<file path="config.mk">
export PLATFORM = asap7
export DESIGN_NAME = vga_sync_decoder
export DESIGN_NICKNAME = d
export VERILOG_FILES = /design/src/rtl/vga_timing_pkg.sv /design/src/rtl/vga_sync_sampler.sv /design/src/rtl/vga_sync_decoder.sv
export SDC_FILE = /design/constraint.sdc
export NUM_CORES = 1
export LEC_CHECK = 0
export BUFFER_PORTS_ARGS = -buffer_cell BUFx4_ASAP7_75t_R
export CORE_MARGIN = 1.2
export CORE_UTILIZATION = 50
export CORNER = TC
export DETAILED_ROUTE_END_ITERATION = 12
export HOLD_SLACK_MARGIN = 10.0
export PLACE_DENSITY = 0.71
export SYNTH_ARGS = -nofsm -noshare
export SYNTH_HDL_FRONTEND = slang
export SYNTH_SLANG_ARGS = --single-unit
</file>
<file path="constraint.sdc">
# times in ps, capacitances in fF
create_clock -name i_clk -period 423 [get_ports i_clk]
set_input_delay 21.15 -clock i_clk [delete_from_list [all_inputs] [get_ports i_clk]]
set_output_delay 21.15 -clock i_clk [all_outputs]
set_load 1 [all_outputs]
</file>
<file path="src/rtl/vga_timing_pkg.sv">
// 640x480@60 VGA timing constants shared by the generator and the sync decoder,
// plus the decoder lock-state type.
package vga_timing_pkg;

    localparam int unsigned H_TOTAL  = 800;
    localparam int unsigned H_SYNC   = 96;
    localparam int unsigned H_BACK   = 48;
    localparam int unsigned H_ACTIVE = 640;
    localparam int unsigned V_TOTAL  = 525;
    localparam int unsigned V_SYNC   = 2;
    localparam int unsigned V_BACK   = 33;
    localparam int unsigned V_ACTIVE = 480;

    typedef enum logic [1:0] {
        SEARCH,
        VERIFY,
        LOCKED
    } state_t;

    // Increment that sticks at all-ones instead of wrapping.
    function automatic logic [9:0] sat_inc10(input logic [9:0] val);
        return (val == 10'h3FF) ? val : val + 10'd1;
    endfunction

endpackage

</file>
<file path="src/rtl/vga_sync_sampler.sv">
// Registers HS/VS on pixel-enable cycles and flags their rising edges.
module vga_sync_sampler (
    input  logic i_clk,
    input  logic i_rst_n,
    input  logic i_pix_en,
    input  logic i_hs,
    input  logic i_vs,
    output logic o_hs_rise,
    output logic o_vs_rise
);

    logic r_hs;
    logic r_vs;

    // Previous-sample history, advanced only when a pixel is sampled.
    always_ff @(posedge i_clk or negedge i_rst_n) begin
        if (!i_rst_n) begin
            r_hs <= 1'b0;
            r_vs <= 1'b0;
        end else if (i_pix_en) begin
            r_hs <= i_hs;
            r_vs <= i_vs;
        end
    end

    assign o_hs_rise = i_pix_en & i_hs & ~r_hs;
    assign o_vs_rise = i_pix_en & i_vs & ~r_vs;

endmodule

</file>
<file path="src/rtl/vga_sync_decoder.sv">
// Recovers pixel/line position, data-enable and lock status from an HS/VS pair.
module vga_sync_decoder
    import vga_timing_pkg::*;
#(
    parameter int unsigned HTotal  = H_TOTAL,
    parameter int unsigned HSync   = H_SYNC,
    parameter int unsigned HBack   = H_BACK,
    parameter int unsigned HActive = H_ACTIVE,
    parameter int unsigned VTotal  = V_TOTAL,
    parameter int unsigned VSync   = V_SYNC,
    parameter int unsigned VBack   = V_BACK,
    parameter int unsigned VActive = V_ACTIVE
) (
    input  logic       i_clk,
    input  logic       i_rst_n,
    input  logic       i_pix_en,
    input  logic       i_hs,
    input  logic       i_vs,
    output logic       o_de,
    output logic [9:0] o_x,
    output logic [9:0] o_y,
    output logic       o_locked,
    output logic       o_frame_start,
    output logic       o_sync_err,
    output logic [9:0] o_line_len
);

    localparam logic [9:0] HTot   = 10'(HTotal);
    localparam logic [9:0] HStart = 10'(HSync + HBack);
    localparam logic [9:0] HEnd   = 10'(HSync + HBack + HActive);
    localparam logic [9:0] VTot   = 10'(VTotal);
    localparam logic [9:0] VStart = 10'(VSync + VBack);
    localparam logic [9:0] VEnd   = 10'(VSync + VBack + VActive);

    logic       w_hs_rise;
    logic       w_vs_rise;
    logic       w_frame_start;
    logic [9:0] w_p_plus1;
    logic [9:0] w_l_plus1;
    logic [9:0] w_p_next;
    logic [9:0] w_l_next;
    logic       w_line_bad;
    logic       w_frame_bad;
    logic       w_timeout;
    logic       w_to_search;
    logic       w_to_locked;
    logic       w_locked_next;
    logic       w_de_next;

    logic [9:0] r_p;
    logic [9:0] r_l;
    logic       r_vs_pend;
    logic       r_seen_h;
    logic       r_line_bad_acc;
    state_t     r_state;
    logic       r_de;
    logic [9:0] r_x;
    logic [9:0] r_y;
    logic       r_frame_start;
    logic       r_sync_err;
    logic [9:0] r_line_len;

    vga_sync_sampler u_sampler (
        .i_clk     (i_clk),
        .i_rst_n   (i_rst_n),
        .i_pix_en  (i_pix_en),
        .i_hs      (i_hs),
        .i_vs      (i_vs),
        .o_hs_rise (w_hs_rise),
        .o_vs_rise (w_vs_rise)
    );

    // A VS rise is only accepted as a frame start when it lines up with an HS rise.
    assign w_frame_start = w_hs_rise & (w_vs_rise | r_vs_pend);
    assign w_p_plus1     = r_p + 10'd1;
    assign w_l_plus1     = r_l + 10'd1;
    assign w_p_next      = w_hs_rise ? 10'd0 : sat_inc10(r_p);
    assign w_l_next      = !w_hs_rise ? r_l : ((w_vs_rise | r_vs_pend) ? 10'd0 : sat_inc10(r_l));
    assign w_line_bad    = w_hs_rise & r_seen_h & (w_p_plus1 != HTot);
    assign w_frame_bad   = w_frame_start & (w_l_plus1 != VTot);
    // Fires once, on the sample that drives p into saturation.
    assign w_timeout     = i_pix_en & ~w_hs_rise & (r_p == 10'd1022);

    assign w_to_search = ((r_state == LOCKED) & (w_line_bad | w_frame_bad | w_timeout)) |
                         ((r_state == VERIFY) & w_timeout);
    assign w_to_locked = (r_state == VERIFY) & w_frame_start & ~w_frame_bad & ~w_line_bad &
                         ~r_line_bad_acc;

    assign w_locked_next = ((r_state == LOCKED) & ~w_to_search) | w_to_locked;
    assign w_de_next     = w_locked_next & (w_p_next >= HStart) & (w_p_next < HEnd) &
                           (w_l_next >= VStart) & (w_l_next < VEnd);

    // Position/line counters, pending-VS flag and measured line length.
    always_ff @(posedge i_clk or negedge i_rst_n) begin
        if (!i_rst_n) begin
            r_p        <= 10'd0;
            r_l        <= 10'd0;
            r_vs_pend  <= 1'b0;
            r_line_len <= 10'd0;
        end else if (i_pix_en) begin
            r_p <= w_p_next;
            r_l <= w_l_next;
            if (w_hs_rise) begin
                r_vs_pend <= 1'b0;
                if (r_seen_h) begin
                    r_line_len <= w_p_plus1;
                end
            end else if (w_vs_rise) begin
                r_vs_pend <= 1'b1;
            end
        end
    end

    // Lock FSM with its registered frame_start/sync_err pulses.
    always_ff @(posedge i_clk or negedge i_rst_n) begin
        if (!i_rst_n) begin
            r_state        <= SEARCH;
            r_seen_h       <= 1'b0;
            r_line_bad_acc <= 1'b0;
            r_frame_start  <= 1'b0;
            r_sync_err     <= 1'b0;
        end else begin
            r_frame_start <= w_frame_start;
            r_sync_err    <= 1'b0;
            if (i_pix_en) begin
                if (w_hs_rise) begin
                    r_seen_h <= 1'b1;
                end
                unique case (r_state)
                    SEARCH: begin
                        if (w_frame_start) begin
                            r_state        <= VERIFY;
                            r_line_bad_acc <= 1'b0;
                        end
                    end
                    VERIFY: begin
                        if (w_timeout) begin
                            r_state    <= SEARCH;
                            r_sync_err <= 1'b1;
                            r_seen_h   <= 1'b0;
                        end else if (w_frame_start) begin
                            r_line_bad_acc <= 1'b0;
                            if (w_to_locked) begin
                                r_state <= LOCKED;
                            end else begin
                                r_sync_err <= 1'b1;
                            end
                        end else if (w_line_bad) begin
                            r_line_bad_acc <= 1'b1;
                        end
                    end
                    LOCKED: begin
                        if (w_to_search) begin
                            r_state    <= SEARCH;
                            r_sync_err <= 1'b1;
                            r_seen_h   <= 1'b0;
                        end
                    end
                    default: r_state <= SEARCH;
                endcase
            end
        end
    end

    // Registered active-area decode from the post-update position and lock state.
    always_ff @(posedge i_clk or negedge i_rst_n) begin
        if (!i_rst_n) begin
            r_de <= 1'b0;
            r_x  <= 10'd0;
            r_y  <= 10'd0;
        end else if (i_pix_en) begin
            r_de <= w_de_next;
            r_x  <= w_de_next ? (w_p_next - HStart) : 10'd0;
            r_y  <= w_de_next ? (w_l_next - VStart) : 10'd0;
        end
    end

    assign o_de          = r_de;
    assign o_x           = r_x;
    assign o_y           = r_y;
    assign o_locked      = (r_state == LOCKED);
    assign o_frame_start = r_frame_start;
    assign o_sync_err    = r_sync_err;
    assign o_line_len    = r_line_len;

endmodule

</file>
==> metrics.yaml, run 1 <==
status:
  status: "finished, final reports clean"
floorplan:
  start_util_pct: 51.74
  dieHeight_um: 12.67
  ios: 39
  num_rows: 37
  core_area_um2: 102.0
  die-area_um2: 160.6
  die-width_um: 12.67
clock_tree:
  cts_tree: "done"
  clockRootBuffer: "BUFx2"
  htreeDepth: 3
  path_clk_slew_ps: 32
  cts.path.max_buffers: 2
  clock_sinks: 59
  numCtsBuffers: 9
  insertion_delay_ps: 63
grt:
  first_global_vias: 3463
  grt-ovfl-total: 0
  grt_pass1_wl_um: 1715
  track_usage_pct: 8.149
  grt_max_degree: 60
place:
  port_buffers: 37
  dp_hpwl_um: 770.7
  dpl_cell_area_um2: 61.03
  gp_congestion: 0.5617
  placed_cells: 548
  pre_cts_ws_ps: 7.177
synth:
  synthXorXnorAreaFrac_pct: 3.040
  yosys_warnings: 1
  synthFlopType: "DFFASRHQNx1"
  seq_area_frac_synth_pct: 42.40
  synth_compound_area_share_pct: 24.49
  synth_cell_types: 39
  netlist_instances: 382
  async_flop_share_pct: 100.0
  syn_area_um2: 52.75
  synth_area_per_cell_um2: 0.1381
  ys_ff_latch: 59
  synth_fa_ha_area_share_pct: 0
  synthSimpleGateAreaFrac_pct: 21.50
  synth_comb_area_leader: "compound AO/OA/AOI/OAI gates"
timing:
  rsz0062_at_grt: "false"
  drv_slew: 0
  fin_tns_setup_ps: 0
  worst_slew_pin_slew_ps: 95.92
  period_share_pct: 96.13
  fmax_mhz: 2459
  final.setup.worst_slack_ps: 16.37
  finalCriticalPeriod_ps: 406.6
  slew_headroom_pct: 70.03
  finalClockSkew_ps: 5.296
  hold_viol: 0
  setup_viol_count_final: 0
setup_path:
  worstPathRequired_ps: 465
  rr_worst_depth: 8
  r2r-start: "r_l[2]"
  critPathLaunchType: "flip-flop"
  crit_end: "o_x[1]"
  path_class: "reg2reg"
  rrSetupSlack_ps: 16
  crit_start: "r_l[2]"
  end_kind: "flip-flop"
  r2r-end: "o_x[1]"
  critPathArrivalTime_ps: 448
  path_max_fanout: 9
cells_and_area:
  finalNonFillerCells: 576
  fin_area_um2: 63.47
  fillers: 581
  most-common-layout-cells: "INVx1 (59), DFFASRHQNx1 (59), TIEHIx1 (59)"
  nets: 502
  areaGrowthSynthToFinish_pct: 20.32
  layout-drive-gt1-share_pct: 32.07
  diodes: 0
drt:
  vias: 3856
  drt_iter0_drc: 145
  wl_m2_um: 416
  postRouteAntennaNets: 0
  wl_m3_um: 477
  via_per_inst: 6.694
  routedWlPerCell_um: 1.795
  wl_m4_um: 110
  drc: 0
  wl_um: 1034
  first_pass_iters: 4
run:
  cap_violations: 0
pwr:
  peakVddDrop_mv: 2.712
  powerDensity_nw_per_um2: 7395
  total_leakage_power_nw: 49.11
hold_path:
  min_path_cells: 4
  min_path_type: "in2reg"
power breakdown:
part	internal, mW	switching [mW]
combinational	0.0977	0.0979
sequential	0.148	0.0210
clock	0.0430	0.0616
total	0.289	0.180
layout make-up:
cell class | instances | area, µm² | area share (%)
Tap cell | 74 | 2.158 | 3.400
Timing Repair Buffer | 68 | 6.488 | 10.22
Tie cell | 60 | 2.624 | 4.135
Clock buffer | 12 | 1.079 | 1.700
Sequential cell | 59 | 22.37 | 35.24
Multi-Input combinational cell | 240 | 25.88 | 40.78
Inverter | 59 | 2.581 | 4.066
Clock inverter | 4 | 0.2916 | 0.4595
logic make-up (layout without fill, tap and decap cells):
logic type	Yosys count	count (layout)
flops	59	59
simple gates	119	119
other cells	2	60
compound gates	111	111
xor+xnor	10	10
buf+inv	81	143
per-stage QoR:
| stage | util [%] | hold WS [ps] | power, mW |
|---|---|---|---|
| 2_1_floorplan | - | -0.01270 | 0.3217 |
| 3_3_place_gp | 59.86 | 53.79 | 0.3656 |
| 3_5_place_dp | 59.86 | 54.29 | 0.3664 |
| 4_1_cts | 62.02 | 13.44 | 0.4712 |
| 5_1_grt | 62.25 | 11.41 | 0.4894 |
| 6_report | 62.25 | 17.39 | 0.4693 |
synth_stat cells, types with 3 or more instances:
library cell | instances | area, µm²
AO21x1 | 33 | 2.887
OR3x1 | 14 | 1.225
INVx1 | 59 | 2.581
OR5x1 | 4 | 0.4666
AO22x2 | 11 | 1.604
AOI21x1 | 11 | 1.283
OA21x2 | 16 | 1.633
NOR2x1 | 22 | 1.925
OA211x2 | 4 | 0.4666
NAND3x1 | 4 | 0.6415
AND4x1 | 5 | 0.5103
DFFASRHQNx1 | 59 | 22.37
AND3x1 | 12 | 1.050
OR2x2 | 5 | 0.4374
BUFx6f | 3 | 0.4374
NOR3x1 | 3 | 0.4811
NAND2x1 | 14 | 1.225
OAI21x1 | 12 | 1.400
OAI22x1 | 9 | 1.312
AND2x2 | 25 | 2.187
BUFx2 | 17 | 1.239
OR4x1 | 8 | 0.8165
XNOR2x2 | 8 | 1.283
flip-flops by register name, indices dropped and copies added, names as in the netlist, 2 cells and up:
name        cells
o_y             9
o_line_len     10
o_x            10
r_l            10
r_p            10
r_state         2
what timing repair did:
action	CTS	global route
hold buffers	10	1
setup buffers	0	1
endpoints found under the hold margin	69	2
setup endpoints to repair	0	13
layer usage:
layer,part of all wire (%),global-route usage [%],vias up
M1,-,-,1467
M2,40,20.61,2101
M3,46,14.98,258
M4,11,1.784,30
M5,2.9,2.792,0
M6,0,0,0
M7,0,0,-
critical path, stage by stage (launching register included):
cell and delay [ps]:
DFFASRHQNx1 76, OR4x2 69, OA31x2 40, AND2x2 25
OR3x1 40, AO31x2 36, AO21x1 29, AO21x2 42
OAI22x1 23
worst min-delay path by stage:
| stage | start | endpoint | slack, ps |
|---|---|---|---|
| after global routing | i_vs | u_sampler.r_vs | 11 |
| after global placement | i_rst_n | o_line_len[6] | 54 |
| final | i_vs | u_sampler.r_vs | 17 |
| after detailed placement | i_vs | u_sampler.r_vs | 54 |
| after floorplan | i_rst_n | o_de | -0.01 |
| after CTS | i_rst_n | o_line_len[8] | 13 |
Power figures use the tool's default switching activity.
==> run 2, diff against run 1 <==
--- a/config.mk
+++ b/config.mk
@@ -14,4 +14,6 @@
 export PLACE_DENSITY = 0.71
 export SYNTH_ARGS = -nofsm -noshare
 export SYNTH_HDL_FRONTEND = slang
+export SYNTH_HIERARCHICAL = 1
+export SYNTH_MINIMUM_KEEP_SIZE = 0
 export SYNTH_SLANG_ARGS = --single-unit
==> metrics.yaml, run 2 <==
status:
  status: "finished, final reports clean"
place:
  dpl_cell_area_um2: 64.94  # +6.4%
  port_buffers: 37  # unchanged
  gp_congestion: 0.5796  # +3.2%
  dp_hpwl_um: 820.3  # +6.4%
  pre_cts_ws_ps: 30.24  # +23.06 ps
timing:
  setup_viol_count_final: 0  # unchanged
  final.setup.worst_slack_ps: 23.01  # +6.631 ps
  rsz0062_at_grt: "false"
  hold_viol: 0  # unchanged
  finalCriticalPeriod_ps: 400.0  # -6.631 ps
  fmax_mhz: 2500  # +1.7%
  holdWs_ps: 20.18  # +2.794 ps
  drv_slew: 0  # unchanged
  fin_tns_setup_ps: 0  # unchanged
  period_share_pct: 94.56  # -1.6 points
  finalClockSkew_ps: 5.430  # +0.1338 ps
  slew_headroom_pct: 61.56  # -8.5 points
  worst_slew_pin_slew_ps: 123.0  # +27.09 ps
grt:
  grt-ovfl-total: 0  # unchanged
  first_global_vias: 3815  # +10%
  track_usage_pct: 8.259  # +0.11 points
  grt_pass1_wl_um: 1813  # +5.7%
  grt_max_degree: 60  # unchanged
floorplan:
  ios: 39  # unchanged
  dieHeight_um: 13.00  # +2.6%
  die-width_um: 13.00  # +2.6%
  num_rows: 38  # +2.7%
  start_util_pct: 51.97  # +0.23 points
  die-area_um2: 168.9  # +5.2%
  core_area_um2: 108.0  # +6.0%
cells_and_area:
  areaGrowthSynthToFinish_pct: 19.45
  diodes: 0  # unchanged
  fillers: 597  # +2.8%
  fin_area_um2: 67.07  # +5.7%
  postLayoutCoreUtil_pct: 62.08  # -0.17 points
  nets: 534  # +6.4%
  layout-drive-gt1-share_pct: 32.14  # +0.071 points
  most-common-layout-cells: "DFFASRHQNx1 (59), TIEHIx1 (59), INVx1 (58)"
synth:
  synth.most_common_cell: "DFFASRHQNx1"
  synthFlopType: "DFFASRHQNx1"
  synth_cell_types: 42  # +7.7%
  netlist_instances: 409  # +7.1%
  syn_area_um2: 56.15  # +6.4%
  yosysTopAreaCell: "DFFASRHQNx1"
  async_flop_share_pct: 100.0  # unchanged
  synth_top_area_share_pct: 39.83  # -2.6 points
  synthTopCellsByCount: "DFFASRHQNx1 (59), INVx1 (58), AO21x1 (30), NOR2x1 (25)"
  yosys_warnings: 33  # +32
  seq_area_frac_synth_pct: 39.83  # -2.6 points
  synth_area_per_cell_um2: 0.1373  # -0.59%
  ys_ff_latch: 59  # unchanged
  synth_area_leaders: "DFFASRHQNx1 (40%), AO21x1 (4.7%), INVx1 (4.5%)"
pwr:
  total_leakage_power_nw: 51.90  # +5.7%
  peakVddDrop_mv: 3.464  # +28%
  powerDensity_nw_per_um2: 7550  # +2.1%
clock_tree:
  insertion_delay_ps: 62  # about the same
  cts.path.max_buffers: 2  # unchanged
  numCtsBuffers: 9  # unchanged
  cts_tree: "done"
  htreeDepth: 3  # unchanged
  clock_sinks: 59  # unchanged
  path_clk_slew_ps: 30  # about the same
  clockRootBuffer: "BUFx2"
  cts_setup_buffers: 0  # unchanged
drt:
  postRouteAntennaNets: 0  # unchanged
  via_per_inst: 6.799  # +1.6%
  first_pass_iters: 4  # unchanged
  routedWlPerCell_um: 1.808  # +0.69%
  vias: 4134  # +7.2%
  drc: 0  # unchanged
  drt_iter0_drc: 84  # -42%
  wl_um: 1099  # +6.3%
setup_path:
  path_class: "reg2reg"
  critPathArrivalTime_ps: 445  # -4 ps
  critPathLaunchType: "flip-flop"
  worstPathRequired_ps: 468  # +3 ps
  path_max_fanout: 15  # +6
  end_kind: "flip-flop"
run:
  cap_violations: 0  # unchanged
hold_path:
  min_path_type: "in2reg"
## run 2: cell types whose count changed after synthesis, moves of 4 or more
cell	before	now
AND2x2	25	13
OAI21x1	12	19
OR2x2	5	15
AOI211x1	2	8
NAND3x1	4	0
AO22x1	2	6
AO22x2	11	7
AND3x1	12	19
OR3x1	14	18
## run 2: path summary, 6_finish.rpt
| kind | from | to | slack [ps] | cells after the start |
|---|---|---|---|---|
| worst max register to register | r_p[3] | o_y[1] | 23 | 9 |
| worst max-delay path | r_p[3] | o_y[1] | 23 | 9 |
| worst min register to register | o_line_len[9] | o_line_len[9] | 55 | 1 |
| min in group asynchronous | i_rst_n | r_l[9] | 28 | 5 |
| max in group asynchronous | i_rst_n | o_y[8] | 350 | 5 |
| worst min-delay path | i_hs | u_sampler/r_hs | 20 | 4 |
## run 2: kinds of logic (layout without fill, tap and decap cells)
family / count (synthesis) / count (layout) / synth area share, %
xor gates and xnor gates: 8 / 8 / 2.285
DFF: 59 / 59 / 39.83
other: 3 / 60 / 0.2337
and+or+nand+nor: 128 / 128 / 21.24
buffers and inverters: 86 / 152 / 8.907
AOI/OAI and AO/OA: 125 / 125 / 27.50
## run 2: layout make-up
type                    count  area, µm²  share of cell area [%]
multi-input cells         261      28.65                   42.72
clock inverters             2     0.1458                  0.2174
flip-flops and latches     59      22.37                   33.35
well taps                  76      2.216                   3.304
inverters                  59      2.595                   3.870
tie cells                  60      2.624                   3.913
clock buffers              12      1.079                   1.609
repair buffers             79      7.392                   11.02
## run 2: timing repair
action / 4_1_cts / 5_1_grt
hold buffers: 9 / 2
endpoints found under the setup margin: 0 / 0
hold endpoints to repair: 63 / 7
## run 2: through the flow
stage / cells / power [mW]
after floorplan: 466 / 0.3569
after global placement: 583 / 0.4062
after detailed placement: 583 / 0.4090
after CTS: 606 / 0.5077
after global routing: 608 / 0.5280
final: 608 / 0.5064
## run 2: worst max-delay path: stages, from the launching register on
cell and delay, ps:
DFFASRHQNx1 66, OR4x1 61, BUFx3 36, NOR2x1 23
AOI211x1 37, AO21x1 35, OR4x1 40, AOI211x1 17
BUFx3 33, AO32x1 31
## run 2: where the power goes
part,internal [mW],total [mW],switching (mW)
logic,0.118,0.233,0.115
registers,0.154,0.175,0.0207
clock network,0.0411,0.0987,0.0575
total,0.313,0.506,0.193
## run 2: routing by layer
layer / up-vias / GRT usage (%) / wire length, µm
M1: 1590 / - / -
M6: 0 / 0 / 0
M5: 0 / 2.528 / 25
M2: 2311 / 19.51 / 443
M3: 206 / 16.14 / 533
M4: 27 / 2.312 / 96
M7: - / 0 / 0
